==> config.mk <==
export PLATFORM = asap7
export DESIGN_NAME = uart_tx_arbiter
export DESIGN_NICKNAME = d
export VERILOG_FILES = /design/src/rtl/uart_tx_arbiter.sv
export SDC_FILE = /design/constraint.sdc
export NUM_CORES = 1
export LEC_CHECK = 0
export ABC_AREA = 1
export BUFFER_PORTS_ARGS = -buffer_cell BUFx2_ASAP7_75t_R
export CORE_ASPECT_RATIO = 1.4
export CORE_UTILIZATION = 39
export CORNER = WC
export DETAILED_ROUTE_END_ITERATION = 10
export PLACE_DENSITY_LB_ADDON = 0.3
export SKIP_LAST_GASP = 1
export SLEW_MARGIN = 20
export SYNTH_ARGS = -nofsm -noshare
export SYNTH_HDL_FRONTEND = slang
export SYNTH_SLANG_ARGS = --single-unit
==> constraint.sdc <==
# times in ps, capacitances in fF
create_clock -name io_systemClk -period 620 [get_ports io_systemClk]
set_input_delay 31 -clock io_systemClk [delete_from_list [all_inputs] [get_ports io_systemClk]]
set_output_delay 31 -clock io_systemClk [all_outputs]
set_load 2 [all_outputs]
==> src/rtl/uart_tx_arbiter.sv <==
`default_nettype none
// ============================================================================
// Module      : uart_tx_arbiter
// Description : Round-robin arbiter with frame locking that shares one 8N1
//               UART transmit line between NUM_REQ byte-stream requesters.
// Revision    : 1.0 - initial release
// ============================================================================
module uart_tx_arbiter #(
    parameter  int NUM_REQ      = 2,
    parameter  int CLKS_PER_BIT = 434,
    parameter  int STOP_BITS    = 1,
    parameter  int LOCK_TIMEOUT = 1024,
    localparam int GW           = (NUM_REQ > 1) ? $clog2(NUM_REQ) : 1
) (
    input  logic                 io_systemClk,
    input  logic                 io_asyncResetn,
    input  logic [NUM_REQ-1:0]   req_valid,
    input  logic [8*NUM_REQ-1:0] req_data,
    input  logic [NUM_REQ-1:0]   req_last,
    output logic [NUM_REQ-1:0]   req_ready,
    output logic                 txd,
    output logic                 busy,
    output logic [GW-1:0]        grant_id,
    output logic                 lock_active
);

    localparam int c_BW = $clog2(CLKS_PER_BIT + 1);
    localparam int c_LW = $clog2(LOCK_TIMEOUT + 1);

    localparam logic [c_BW-1:0] c_BAUD_LAST = c_BW'(CLKS_PER_BIT - 1);
    localparam logic [c_BW-1:0] c_BAUD_ONE  = c_BW'(1);
    localparam logic [c_LW-1:0] c_LOCK_MAX  = c_LW'(LOCK_TIMEOUT);
    localparam logic [c_LW-1:0] c_LOCK_ONE  = c_LW'(1);
    localparam logic            c_STOP_LAST = (STOP_BITS == 2);

    localparam logic [1:0] c_IDLE  = 2'd0;
    localparam logic [1:0] c_START = 2'd1;
    localparam logic [1:0] c_DATA  = 2'd2;
    localparam logic [1:0] c_STOP  = 2'd3;

    logic [1:0]         r_state;
    logic [c_BW-1:0]    r_baud;
    logic [2:0]         r_bit_idx;
    logic               r_stop_idx;
    logic [7:0]         r_shift;
    logic               r_txd;
    logic               r_busy;
    logic [GW-1:0]      r_grant;
    logic               r_lock;
    logic [c_LW-1:0]    r_lock_cnt;

    logic               w_idle;
    logic               w_lock_expired;
    logic               w_locked;
    logic               w_found;
    logic [GW-1:0]      w_cand;
    logic [GW-1:0]      w_idx;
    logic [7:0]         w_byte;
    logic               w_last;
    logic [NUM_REQ-1:0] w_ready;
    logic               w_accept;

    assign w_idle         = (r_state == c_IDLE);
    // Once the idle counter has hit its limit the lock no longer restricts
    // arbitration, so another requester can win on the same edge it clears.
    assign w_lock_expired = (r_lock_cnt == c_LOCK_MAX);
    assign w_locked       = r_lock && !w_lock_expired;
    assign w_accept       = w_idle && w_found;

    // Candidate search; r_grant doubles as the round-robin pointer.
    always_comb begin
        w_found = 1'b0;
        w_cand  = '0;
        w_idx   = '0;
        if (w_locked) begin
            if (req_valid[r_grant]) begin
                w_found = 1'b1;
                w_cand  = r_grant;
            end
        end else begin
            for (int k = 1; k <= NUM_REQ; k++) begin
                w_idx = GW'((int'(r_grant) + k) % NUM_REQ);
                if (!w_found && req_valid[w_idx]) begin
                    w_found = 1'b1;
                    w_cand  = w_idx;
                end
            end
        end
    end

    always_comb begin
        w_byte  = '0;
        w_last  = 1'b0;
        w_ready = '0;
        for (int i = 0; i < NUM_REQ; i++) begin
            if (w_cand == GW'(i)) begin
                w_byte = req_data[8*i +: 8];
                w_last = req_last[i];
            end
            w_ready[i] = w_idle && w_found && (w_cand == GW'(i));
        end
    end

    always_ff @(posedge io_systemClk or negedge io_asyncResetn) begin
        if (!io_asyncResetn) begin
            r_state    <= c_IDLE;
            r_baud     <= '0;
            r_bit_idx  <= '0;
            r_stop_idx <= 1'b0;
            r_shift    <= '0;
            r_txd      <= 1'b1;
            r_busy     <= 1'b0;
            r_grant    <= '0;
            r_lock     <= 1'b0;
            r_lock_cnt <= '0;
        end else begin
            case (r_state)
                c_IDLE: begin
                    if (w_accept) begin
                        r_shift    <= w_byte;
                        r_grant    <= w_cand;
                        r_lock     <= ~w_last;
                        r_lock_cnt <= '0;
                        r_baud     <= '0;
                        r_txd      <= 1'b0;
                        r_busy     <= 1'b1;
                        r_state    <= c_START;
                    end else if (r_lock) begin
                        if (req_valid[r_grant]) begin
                            r_lock_cnt <= '0;
                        end else if (w_lock_expired) begin
                            r_lock     <= 1'b0;
                            r_lock_cnt <= '0;
                        end else begin
                            r_lock_cnt <= r_lock_cnt + c_LOCK_ONE;
                        end
                    end
                end
                c_START: begin
                    if (r_baud == c_BAUD_LAST) begin
                        r_baud    <= '0;
                        r_bit_idx <= '0;
                        r_txd     <= r_shift[0];
                        r_state   <= c_DATA;
                    end else begin
                        r_baud <= r_baud + c_BAUD_ONE;
                    end
                end
                c_DATA: begin
                    if (r_baud == c_BAUD_LAST) begin
                        r_baud <= '0;
                        if (r_bit_idx == 3'd7) begin
                            r_stop_idx <= 1'b0;
                            r_txd      <= 1'b1;
                            r_state    <= c_STOP;
                        end else begin
                            r_bit_idx <= r_bit_idx + 3'd1;
                            r_shift   <= {1'b0, r_shift[7:1]};
                            r_txd     <= r_shift[1];
                        end
                    end else begin
                        r_baud <= r_baud + c_BAUD_ONE;
                    end
                end
                default: begin
                    if (r_baud == c_BAUD_LAST) begin
                        r_baud <= '0;
                        if (r_stop_idx == c_STOP_LAST) begin
                            r_busy  <= 1'b0;
                            r_state <= c_IDLE;
                        end else begin
                            r_stop_idx <= 1'b1;
                        end
                    end else begin
                        r_baud <= r_baud + c_BAUD_ONE;
                    end
                end
            endcase
        end
    end

    assign req_ready   = w_ready;
    assign txd         = r_txd;
    assign busy        = r_busy;
    assign grant_id    = r_grant;
    assign lock_active = r_lock;

endmodule
`default_nettype wire

# Word level (Yosys, flattened, before mapping)
# Cells that the tools add are included.
op_classes:
  magnitude_cmp: 3
  bitwise_logic: 4
  n_addsub: 5
  mux: 57
  eq_ne: 12
  reduce_logical: 23
ops:
  columns: ["operator", "n"]
  rows:
  - ["$mux W11", 4]
  - ["$mux W8", 4]
  - ["$mux W1", 31]
  - ["$mux W9", 3]
  - ["$pmux W8 S2", 1]
  - ["$reduce_and A4 Y1", 4]
  - ["$mux W2", 6]
  - ["$add A11 B1 Y11 const B", 1]
  - ["$eq A11 B11 Y1 const B", 1]
  - ["$add A9 B1 Y9 const B", 1]
  - ["$eq A9 B9 Y1 const B", 1]
  - ["$mux W3", 3]
  - ["$ne A2 B2 Y1 const B", 4]
  - ["$reduce_bool A2 Y1", 4]
  - ["$lt A1 B2 Y1 const B", 3]
  - ["$pmux W2 S3", 1]
  - ["$pmux W3 S2", 1]
  - ["$reduce_and A6 Y1", 1]
  - ["$logic_and A1 B1 Y1", 5]
  - ["$ne A2 B1 Y1 const B", 2]
  - ["$ne A4 B1 Y1 const B", 1]
  - ["$not A1 Y1", 4]
  - ["$pmux W1 S2", 2]
  - ["$reduce_and A2 Y1", 2]
  - ["11 further kinds", 14]
totals:
  regBits: 38
  out_inout_bits: 6
  input_bits: 22
  wordCells: 114

# Depth between registers and ports, before layout
# Gate-level depths: netlist of run 1.
logic_depth:
  word_depth: 12
  depth_mapped: 10
  depth_no_buf: 10

# Worst setup path after synthesis of run 1
# No wires, ideal clock.
synth_path:
  path_kind: "reg2reg"
  from: "register r_lock_cnt[6]"
  to: "register r_lock_cnt[0]"
  required_ps: 581.8
  arrival_ps: 417.5
  path_buffers: 0
  path_slack_ps: 164.3
  period_less_slack_ps: 455.7
  stages_incl_launch_ff: 10
  path_cell_list: "DFFASRHQNx1 -> NAND2x1 -> NOR2x1 -> NAND2x1 -> OAI21x1 -> NOR2x1 -> NOR2x1 -> AOI21x1 -> NOR2x2 -> NOR2x1"
synth_via:
  elab_chain_len: 7
  word_cells_on_any_way: 11
synth_lines:
  columns: ["element", "line_no", "source"]
  rows:
  - ["start, declared", "50", "logic [c_LW-1:0] r_lock_cnt;"]
  - ["start signal, assigned", "135", "r_lock_cnt <= r_lock_cnt + c_LOCK_ONE;"]
  - ["$eq A11 B11 Y1 (*)", "66", "assign w_lock_expired = (r_lock_cnt == c_LOCK_MAX);"]
  - ["$logic_not A1 Y1", "67", "assign w_locked = r_lock && !w_lock_expired;"]
  - ["$logic_and A1 B1 Y1", "67", null]
  - ["$mux W1", "75", "if (w_locked) begin"]
  - ["$logic_and A1 B1 Y1", "68", "assign w_accept = w_idle && w_found;"]
  - ["$reduce_bool A2 Y1 (no line)", null, null]
  - ["$reduce_and A2 Y1 (no line)", null, null]
# Mark *: on every way between the ends. The rest lies on a longest branch, timed or not. The select of a mux whose other input is x is not followed.
# A chain may end at the register's enable or synchronous reset.

# Worst setup path in the final report of run 1
layout_path:
  from: "register r_lock_cnt[5]"
  to: "output req_ready[1]"
layout_via:
  elab_chain_len: 6
  word_cells_on_any_way: 7
layout_lines:
  columns: ["element", "line_no", "source"]
  rows:
  - ["$eq A11 B11 Y1 (*)", "66", null]
  - ["$logic_not A1 Y1 (*)", "67", null]
  - ["$logic_and A1 B1 Y1 (*)", "67", null]
  - ["$mux W1", "75", null]
  - ["$logic_and A1 B1 Y1", "100", "w_ready[i] = w_idle && w_found && (w_cand == GW'(i));"]
  - ["$logic_and A1 B1 Y1 (*)", "100", null]
  - ["end, declared", "20", "output logic [NUM_REQ-1:0] req_ready,"]
# Mark *: on every way between the ends. The rest lies on a longest branch, timed or not.

==> results.py, run 1 <==
metrics = {
    "final_layout": {
        "final_core_util_pct": 47.8,
        "nets": 401,
        "drive_gt1_share_pct": 23.9,
        "diodes": 0,
        "fillers": 557,
        "area_delta_synth_final_pct": 19.8,
        "finalInstanceArea_sq_um": 46.5,
    },
    "placed_design": {
        "hpwlAfterDp_um": 552,
        "io_buffers": 27,
        "placed_area_sq_um": 44.7,
        "place.gp.congestion": 0.522,
    },
    "worst_setup_path": {
        "r2r_cells": 9,
        "end_kind": "primary output",
        "r2r-start": "r_lock_cnt[5]$_DFFE_PN0P_",
        "cp.required_ps": 589,
        "ff2ff_setup_slack_ps": 100,
        "worstPathArrival_ps": 533,
        "path_class": "register to primary output",
        "cp_max_fo": 7,
        "timing.rr.end": "lock_active$_DFFE_PN0P_",
        "crit_path_start_kind": "register",
    },
    "sta": {
        "worst_pin_slew_ps": 161,
        "fin_worst_skew_ps": 5.79,
        "fmax_mhz": 1770,
        "rsz0062_at_grt": "no",
        "slew_headroom_pct": 49.7,
        "fin_tns_setup_ps": 0,
        "finalHoldViolations": 0,
        "drv_slew": 0,
        "fin_crit_sh_pct": 90.9,
        "setup_viol_count_final": 0,
        "post-route-min-period_ps": 564,
    },
    "pwr": {
        "power.internal_uw": 64.2,
        "p_leak_nw": 512,
        "power_switching_uw": 24.3,
        "swShare_pct": 27.3,
        "vdd_drop_max_uv": 943,
        "combPwrFrac_pct": 11.2,
        "finalPower_uw": 89.0,
        "pwr-share-seq_pct": 42.2,
        "p_per_area_nw_per_um2": 1910,
        "clkPwrFrac_pct": 46.6,
    },
    "min_path": {
        "holdPathEnd": "r_shift[3]$_DFFE_PN0P_",
        "holdPathStages": 5,
        "hold_path.class": "input pin to register",
        "hp-start": "req_data[11]",
    },
    "routing": {
        "first_pass_iters": 2,
        "via_per_inst": 5.70,
        "ant_nets": 0,
        "wl_m2_um": 234,
        "detail_route.wl_per_cell_um": 1.47,
        "routed_wl_um": 686,
        "first_iter_violations": 10,
        "m3_length_um": 391,
        "drc": 0,
        "wl_m4_um": 26,
        "vias": 2656,
    },
    "global_routing": {
        "grt_pass1_vias": 2691,
        "groute.usage.overall_pct": 6.24,
        "grt_max_degree": 18,
        "grt-ovfl-total": 0,
        "grt_pass1_wl_mm": 1.17,
    },
    "job": {
        "maxCapViolCount": 0,
    },
    "clock_tree": {
        "clockRootBuffer": "BUFx4",
        "path_clk_slew_ps": 36,
        "cts_tree": "done",
        "htree_levels": 2,
        "cts.sinks": 37,
        "clk_latency_ps": 81,
        "numCtsBuffers": 5,
        "cts_resized": 0,
        "clockBufferDepth": 2,
    },
    "yosys": {
        "netlist_area_sq_um": 38.8,
        "yosys-top-cells-count": "OAI21x1 (45), INVx1 (44), NOR2x1 (38), DFFASRHQNx1 (37), NAND2x1 (33)",
        "syn_area_per_cell_sq_um": 0.130,
        "ys_seq_area_share_pct": 36.1,
        "synth_comb_area_leader": "simple AND/OR/NAND/NOR gates",
        "synth_top_area_share_pct": 36.1,
        "syn_inst": 299,
        "post_synth_and_or_nand_nor_area_fraction_pct": 29.9,
        "async_flop_share_pct": 100,
        "synth_top_area_cell": "DFFASRHQNx1",
        "synth.most_common_cell": "OAI21x1",
        "synth_compound_area_share_pct": 23.6,
        "yosys_register_bits": 37,
        "synthXorXnorAreaFrac_pct": 3.72,
        "ys_warn_count": 1,
        "ys.flop_type": "DFFASRHQNx1",
        "synth_fa_ha_area_share_pct": 0,
        "synth.area.top_cells": "DFFASRHQNx1 (36%), OAI21x1 (14%), NOR2x1 (8.6%)",
        "synth_cell_types": 30,
    },
    "die": {
        "rows": 43,
        "ios": 28,
        "die_w_um": 10.4,
        "initial_core_util_pct": 39.9,
        "dieHeight_um": 13.8,
        "die_area_sq_um": 144,
        "core_sq_um": 97.2,
    },
    "run_status": {
        "status": "completed",
    },
}
[what timing repair did]
| action | 4_1_cts | 5_1_grt |
|---|---|---|
| setup buffers | 0 | 0 |
| endpoints found under the hold margin | 26 | 0 |
| hold buffers | 11 | 0 |
[worst max-delay path by stage]
stage / startpoint / end / cells after the start
floorplan: r_lock_cnt[6]$_DFFE_PN0P_ / r_lock_cnt[0]$_DFFE_PN0P_ / 9
global placement: r_lock_cnt[5]$_DFFE_PN0P_ / r_baud[1]$_DFFE_PN0P_ / 9
global route: r_lock_cnt[5]$_DFFE_PN0P_ / req_ready[0] / 8
detailed placement: r_lock_cnt[5]$_DFFE_PN0P_ / r_shift[7]$_DFFE_PN0P_ / 9
CTS: r_lock_cnt[5]$_DFFE_PN0P_ / req_ready[1] / 8
finish: r_lock_cnt[5]$_DFFE_PN0P_ / req_ready[1] / 8
[cell type report]
cell class                      count  area (sq um)  area share (%)
Multi-Input combinational cell    209          22.2            47.7
Sequential cell                    37          14.0            30.2
Timing Repair Buffer               40          2.92            6.27
Tap cell                           86          2.51            5.40
Inverter                           49          2.23            4.80
Tie cell                           37          1.62            3.48
Clock buffer                        8         0.991            2.13
[per-layer routing]
layer	global-route usage, %	vias up	share of wire (%)
M7	0	-	0
M6	0	0	0
M5	2.68	0	5.0
M4	1.39	27	3.8
M3	14.4	79	57
M2	11.6	1473	34
M1	-	1077	-
[stage by stage]
| stage | setup WS [ps] | std cells | hold slack [ps] |
|---|---|---|---|
| after floorplan | 164 | 335 | -11.8 |
| after global placement | 116 | 447 | 66.5 |
| after detailed placement | 112 | 447 | 65.6 |
| after CTS | 55.2 | 466 | 0.883 |
| after global routing | 31.7 | 466 | 3.32 |
| final | 56.2 | 466 | 2.02 |
[critical path, stage by stage (launching register included)]
cell and delay (ps):
DFFASRHQNx1 126, NAND2x1 36, NOR2x1 33, NAND2x1 27, OAI21x1 35, NOR2x1 77, NOR2x2 48, NOR2x2 28
BUFx2 40
[flip-flops by register name (all words and copies together), names as in the netlist]
register	flops
r_shift	8
r_baud	9
busy	1
grant_id	1
r_lock_cnt	11
lock_active	1
txd	1
r_bit_idx	3
r_state	2
[cell families (layout without fill, tap and decap cells)]
logic type                Yosys count  in the layout
AOI/OAI and AO/OA                  80             80
and+or+nand+nor                   120            120
buffers and inverters              52             97
xor gates and xnor gates            9              9
other                               1             37
DFF                                37             37
[layout by cell type (no fill, tap or decap), types with 4 or more instances in the layout]
master / n
TIEHIx1: 37
NAND2x1: 33
OAI21x1: 45
AND2x2: 11
BUFx2: 41
INVx1: 44
NOR2x2: 4
INVx2: 4
OR3x1: 8
NAND3x1: 4
BUFx4: 5
XOR2x2: 7
NOR2x1: 38
AO21x1: 9
OA21x2: 4
AND3x1: 13
DFFASRHQNx1: 37
AOI21x1: 18
[power groups by stage]
| stage | Clock [mW] | Sequential, mW | Combinational [mW] |
|---|---|---|---|
| 5_1_grt | 0.0441 | 0.0375 | 0.0106 |
| 6_report | 0.0415 | 0.0375 | 0.00996 |
| 3_5_place_dp | 0 | 0.0387 | 0.00907 |
| 3_3_place_gp | 0 | 0.0387 | 0.00906 |
| 2_1_floorplan | 0 | 0.0387 | 0.00536 |
| 4_1_cts | 0.0424 | 0.0375 | 0.00996 |
Note: power is estimated with default switching activity, not from simulation.
==> inputs of run 2 (changes only) <==
--- a/config.mk
+++ b/config.mk
@@ -12,6 +12,7 @@
 export CORNER = WC
 export DETAILED_ROUTE_END_ITERATION = 10
 export PLACE_DENSITY_LB_ADDON = 0.3
+export RECOVER_POWER = 100
 export SKIP_LAST_GASP = 1
 export SLEW_MARGIN = 20
 export SYNTH_ARGS = -nofsm -noshare
==> results.py, run 2 (same netlist as run 1, synthesis figures left out) <==
metrics = {
    "worst_setup_path": {
        "cp.required_ps": 589,
        "cpPeakStageDelay_ps": 126,
        "worstPathArrival_ps": 546,
        "path_buf_inv": 1,
        "timing.rr.end": "r_shift[7]$_DFFE_PN0P_",
        "path_delay_family": "simple AND/OR/NAND/NOR gates",
        "cp_max_fo": 7,
        "r2r-start": "r_state[0]$_DFFE_PN0P_",
        "r2r_cells": 8,
        "worst_path_most_repeated_cell": "NOR2x1",
        "ff2ff_setup_slack_ps": 62,
        "crit_path_start_kind": "register",
        "path_cells": "NAND2x1 -> NOR2x1 -> NAND2x1 -> OAI21x1 -> NOR2x1 -> NOR2x2 -> NOR2x1 -> BUFx2",
        "slowest_stage": "DFFASRHQNx1",
        "path_class": "register to primary output",
        "end_kind": "primary output",
    },
    "clock_tree": {
        "cts.sinks": 37,
        "htree_levels": 2,
        "clockRootBuffer": "BUFx4",
        "numCtsBuffers": 5,
        "clockBufferDepth": 2,
        "clk_latency_ps": 81,
        "cts_resized": 0,
        "cts_tree": "done",
        "path_clk_slew_ps": 36,
    },
    "final_layout": {
        "drive_gt1_share_pct": 22.6,
        "reg_top3": "r_lock_cnt: 11 flops, r_baud: 9 flops, r_shift: 8 flops",
        "nets": 401,
        "diodes": 0,
        "finalInstanceArea_sq_um": 46.3,
        "largest-register": "r_lock_cnt",
        "area_delta_synth_final_pct": 19.2,
        "mostFrequentLayoutCells": "INVx1 (46), OAI21x1 (45), BUFx2 (41), NOR2x1 (40)",
        "largest_reg_flops": 11,
        "mostFrequentLayoutCell": "INVx1",
        "final_cells": 466,
    },
    "die": {
        "die_area_sq_um": 144,
        "dieHeight_um": 13.8,
        "ios": 28,
        "core_sq_um": 97.2,
        "rows": 43,
        "initial_core_util_pct": 39.9,
        "die_w_um": 10.4,
    },
    "min_path": {
        "hp-start": "req_data[11]",
        "hold_path.class": "input pin to register",
        "holdPathEnd": "r_shift[3]$_DFFE_PN0P_",
        "holdPathStages": 5,
    },
    "global_routing": {
        "gr-max-usage-layer": "M3",
        "grt_pass1_wl_mm": 1.17,
        "m4_usage_pct": 1.39,
        "grt_use_m3_pct": 14.4,
        "grt_pass1_vias": 2691,
        "grt-ovfl-total": 0,
        "grt_use_m2_pct": 11.6,
        "groute.usage.overall_pct": 6.24,
        "grt_max_degree": 18,
    },
    "placed_design": {
        "hpwlAfterDp_um": 552,
        "io_buffers": 27,
        "dp.cells": 447,
        "placed_area_sq_um": 44.7,
        "place.gp.congestion": 0.522,
    },
    "routing": {
        "detail_route.wl_per_cell_um": 1.47,
        "ant_nets": 0,
        "routed_wl_um": 687,
        "first_pass_iters": 2,
        "first_iter_violations": 10,
        "wl_m4_um": 26,
        "m3_length_um": 391,
        "wl_m2_um": 235,
        "via_per_inst": 5.70,
        "vias": 2658,
        "drc": 0,
    },
    "sta": {
        "finalHoldViolations": 0,
        "slew_headroom_pct": 45.5,
        "worst_pin_slew_ps": 174,
        "rsz0062_at_grt": "no",
        "fin_crit_sh_pct": 93.0,
        "fin_tns_setup_ps": 0,
        "fmax_mhz": 1730,
        "drv_slew": 0,
        "fin_worst_skew_ps": 5.79,
        "setup_viol_count_final": 0,
        "post-route-min-period_ps": 577,
    },
    "pwr": {
        "vdd_drop_max_uv": 943,
        "p_per_area_nw_per_um2": 1920,
        "finalPower_uw": 89.0,
        "p_leak_nw": 505,
    },
    "run_status": {
        "status": "completed",
    },
    "job": {
        "maxCapViolCount": 0,
    },
}
-- run 2: cell count changes in the layout (fill, tap and decap cells not counted) --
cell,delta
INVx1,+2
NOR2x1,+2
NOR2x2,-2
INVx2,-1
INVx3,-1
NAND2x1,+1
NAND2x2,-1
-- run 2: worst register-to-register path: stages (launching register included) --
cell	delay [ps]
DFFASRHQNx1	144
INVx2	43
NOR2x1	42
INVx1	98
NOR2x1	71
NOR2x1	50
INVx2	50
OAI21x1	37
OAI21x1	22
-- run 2: where the power goes --
group | leakage [nW] | total [mW] | switching (mW) | internal [mW]
Sequential | 87.4 | 0.0375 | 0 | 0.0374
Clock | 17.7 | 0.0415 | 0.0184 | 0.0231
Combinational | 400 | 0.00989 | 0.00588 | 0.00361
-- run 2: metal layers --
metal | vias to the layer above | part of all wire, %
M7 | - | 0
M5 | 0 | 4.9
M6 | 0 | 0
M4 | 27 | 3.8
M2 | 1474 | 34
M1 | 1078 | -
M3 | 79 | 57
-- run 2: how the worst max path moves through the flow --
stage	from	to	slack, ps	cells after the start
floorplan	r_lock_cnt[6]$_DFFE_PN0P_	r_lock_cnt[0]$_DFFE_PN0P_	164	9
global placement	r_lock_cnt[5]$_DFFE_PN0P_	r_baud[1]$_DFFE_PN0P_	116	9
detailed placement	r_lock_cnt[5]$_DFFE_PN0P_	r_shift[7]$_DFFE_PN0P_	112	9
global route	r_lock_cnt[5]$_DFFE_PN0P_	req_ready[1]	22	8
CTS	r_lock_cnt[5]$_DFFE_PN0P_	req_ready[1]	55	8
finish	r_lock_cnt[5]$_DFFE_PN0P_	req_ready[1]	43	8
-- run 2: layout make-up --
cell class              instances  area, sq um
multi-input cells             209         22.0
well taps                      86         2.51
flip-flops and latches         37         14.0
inverters                      49         2.19
fillers                       559         50.9
tie cells                      37         1.62
repair buffers                 40         2.92
clock buffers                   8        0.991
-- run 2: stage by stage --
stage / worst slack, ps / hold slack [ps] / util, %
global route: 22.5 / 3.32 / 47.6
floorplan: 164 / -11.8 / -
detailed placement: 112 / 65.6 / 46.0
CTS: 55.2 / 0.883 / 47.8
global placement: 116 / 66.5 / 46.0
finish: 43.3 / 1.96 / 47.6
-- run 2: what timing repair did --
action,in CTS,in global routing
hold buffers,11,0
setup endpoints to repair,0,0
setup buffers,0,0
hold endpoints to repair,26,0
==> inputs of run 3 (changes only) <==
--- a/config.mk
+++ b/config.mk
@@ -8,6 +8,7 @@
 export ABC_AREA = 1
 export BUFFER_PORTS_ARGS = -buffer_cell BUFx2_ASAP7_75t_R
 export CORE_ASPECT_RATIO = 1.4
+export CORE_MARGIN = 1.2
 export CORE_UTILIZATION = 39
 export CORNER = WC
 export DETAILED_ROUTE_END_ITERATION = 10
==> constraint.sdc (replaced) <==
# times in ps, capacitances in fF
create_clock -name io_systemClk -period 620 [get_ports io_systemClk]
set_input_delay 93 -clock io_systemClk [delete_from_list [all_inputs] [get_ports io_systemClk]]
set_output_delay 93 -clock io_systemClk [all_outputs]
set_load 2 [all_outputs]
==> results.py, run 3 (same netlist as run 1, synthesis figures left out) <==
metrics = {
    "run_status": {
        "status": "completed",
    },
    "clock_tree": {
        "numCtsBuffers": 5,
        "clockRootBuffer": "BUFx4",
        "cts.sinks": 37,
        "htree_levels": 2,
        "cts_tree": "done",
        "clockBufferDepth": 2,
        "path_clk_slew_ps": 32,
        "hold_buffers": 0,
        "clk_latency_ps": 81,
    },
    "pwr": {
        "clkPwrFrac_pct": 48.1,
        "vdd_drop_max_uv": 872,
        "combPwrFrac_pct": 10.0,
        "p_leak_nw": 507,
        "power_switching_uw": 23.6,
        "power.internal_uw": 65.5,
        "p_per_area_nw_per_um2": 1950,
        "finalPower_uw": 89.6,
        "swShare_pct": 26.3,
        "pwr-share-seq_pct": 41.9,
    },
    "die": {
        "rows": 43,
        "ios": 28,
        "die_area_sq_um": 154,
        "core_sq_um": 97.2,
        "dieHeight_um": 14.2,
        "die_w_um": 10.8,
        "initial_core_util_pct": 39.9,
    },
    "final_layout": {
        "reg_top3": "r_lock_cnt: 11 flops, r_baud: 9 flops, r_shift: 8 flops",
        "nets": 396,
        "mostFrequentLayoutCells": "INVx1 (46), OAI21x1 (45), NOR2x1 (38), DFFASRHQNx1 (37), TIEHIx1 (37)",
        "finalInstanceArea_sq_um": 46.0,
        "drive_gt1_share_pct": 21.9,
        "mostFrequentLayoutCell": "INVx1",
        "area_delta_synth_final_pct": 18.4,
        "largest_reg_flops": 11,
        "diodes": 0,
        "largest-register": "r_lock_cnt",
        "final_core_util_pct": 47.3,
    },
    "sta": {
        "setup_viol_count_final": 0,
        "drv_slew": 0,
        "rsz0062_at_grt": "yes",
        "post-route-min-period_ps": 598,
        "slew_headroom_pct": 45.0,
        "fmax_mhz": 1670,
        "worst_pin_slew_ps": 176,
        "fin_tns_setup_ps": 0,
        "fin_worst_skew_ps": 5.31,
        "holdWs_ps": 30.2,
        "fin_crit_sh_pct": 96.5,
        "finalHoldViolations": 0,
    },
    "worst_setup_path": {
        "cp_max_fo": 7,
        "r2r_cells": 8,
        "crit_path_start_kind": "register",
        "cp.required_ps": 527,
        "end_kind": "primary output",
        "path_class": "register to primary output",
        "worstPathArrival_ps": 505,
    },
    "routing": {
        "detail_route.wl_per_cell_um": 1.47,
        "first_pass_iters": 3,
        "ant_nets": 0,
        "vias": 2605,
        "drc": 0,
        "routed_wl_um": 678,
        "first_iter_violations": 23,
        "via_per_inst": 5.65,
    },
    "placed_design": {
        "hpwlAfterDp_um": 562,
        "place.gp.congestion": 0.536,
        "io_buffers": 27,
        "placed_area_sq_um": 44.8,
    },
    "global_routing": {
        "grt_pass1_wl_mm": 1.15,
        "grt_max_degree": 22,
        "grt_pass1_vias": 2634,
        "groute.usage.overall_pct": 5.78,
        "grt-ovfl-total": 0,
    },
    "job": {
        "maxCapViolCount": 0,
    },
    "min_path": {
        "hold_path.class": "input pin to async pin",
    },
}
[run 3: final cells by class]
class / instances / area (sq um)
flip-flops and latches: 37 / 14.0
tie cells: 37 / 1.62
fillers: 548 / 51.2
clock buffers: 8 / 1.06
multi-input cells: 209 / 22.0
well taps: 86 / 2.51
repair buffers: 35 / 2.55
inverters: 49 / 2.19
[run 3: final timing paths]
kind / startpoint / slack [ps] / endpoint
hold / removal: io_asyncResetn / 30 / r_baud[4]$_DFFE_PN0P_
setup reg to reg: r_state[0]$_DFFE_PN0P_ / 36 / r_shift[6]$_DFFE_PN0P_
setup / recovery: r_lock_cnt[0]$_DFFE_PN0P_ / 22 / req_ready[0]
min in group io_systemClk: req_last[0] / 40 / lock_active$_DFFE_PN0P_
hold reg to reg: busy$_DFFE_PN0P_ / 82 / busy$_DFFE_PN0P_
max in group asynchronous: io_asyncResetn / 455 / r_bit_idx[2]$_DFFE_PN0P_
[run 3: routing by layer]
| metal | GRT usage [%] | vias up | routed length (um) |
|---|---|---|---|
| M1 | - | 1067 | - |
| M2 | 10.6 | 1430 | 233 |
| M3 | 13.4 | 80 | 385 |
| M4 | 1.35 | 28 | 23 |
| M5 | 2.68 | 0 | 35 |
| M6 | 0 | 0 | 0 |
| M7 | 0 | - | 0 |
[run 3: stage by stage]
stage	std cells	setup slack, ps
after global placement	448	108
after detailed placement	448	96.6
after global routing	461	-5.16
after floorplan	335	150
final	461	22.0
after CTS	456	4.43
[run 3: power by group through the flow]
stage / Combinational [mW] / Sequential, mW / Clock, mW
finish: 0.00899 / 0.0376 / 0.0431
global route: 0.00964 / 0.0375 / 0.0460
CTS: 0.00908 / 0.0375 / 0.0442
detailed placement: 0.00908 / 0.0387 / 0
floorplan: 0.00536 / 0.0387 / 0
global placement: 0.00907 / 0.0387 / 0
[run 3: worst max-delay path, stage by stage (launching register included)]
cell,delay [ps]
DFFASRHQNx1,120
NAND2x1,36
NOR2x1,33
NAND3x1,55
AOI21x1,62
NOR2x1,51
NOR2x1,29
BUFx2,38
[run 3: timing repair]
action / CTS / global route
setup endpoints to repair: 0 / 2
setup buffers: 0 / 5
resized for setup: 0 / 1
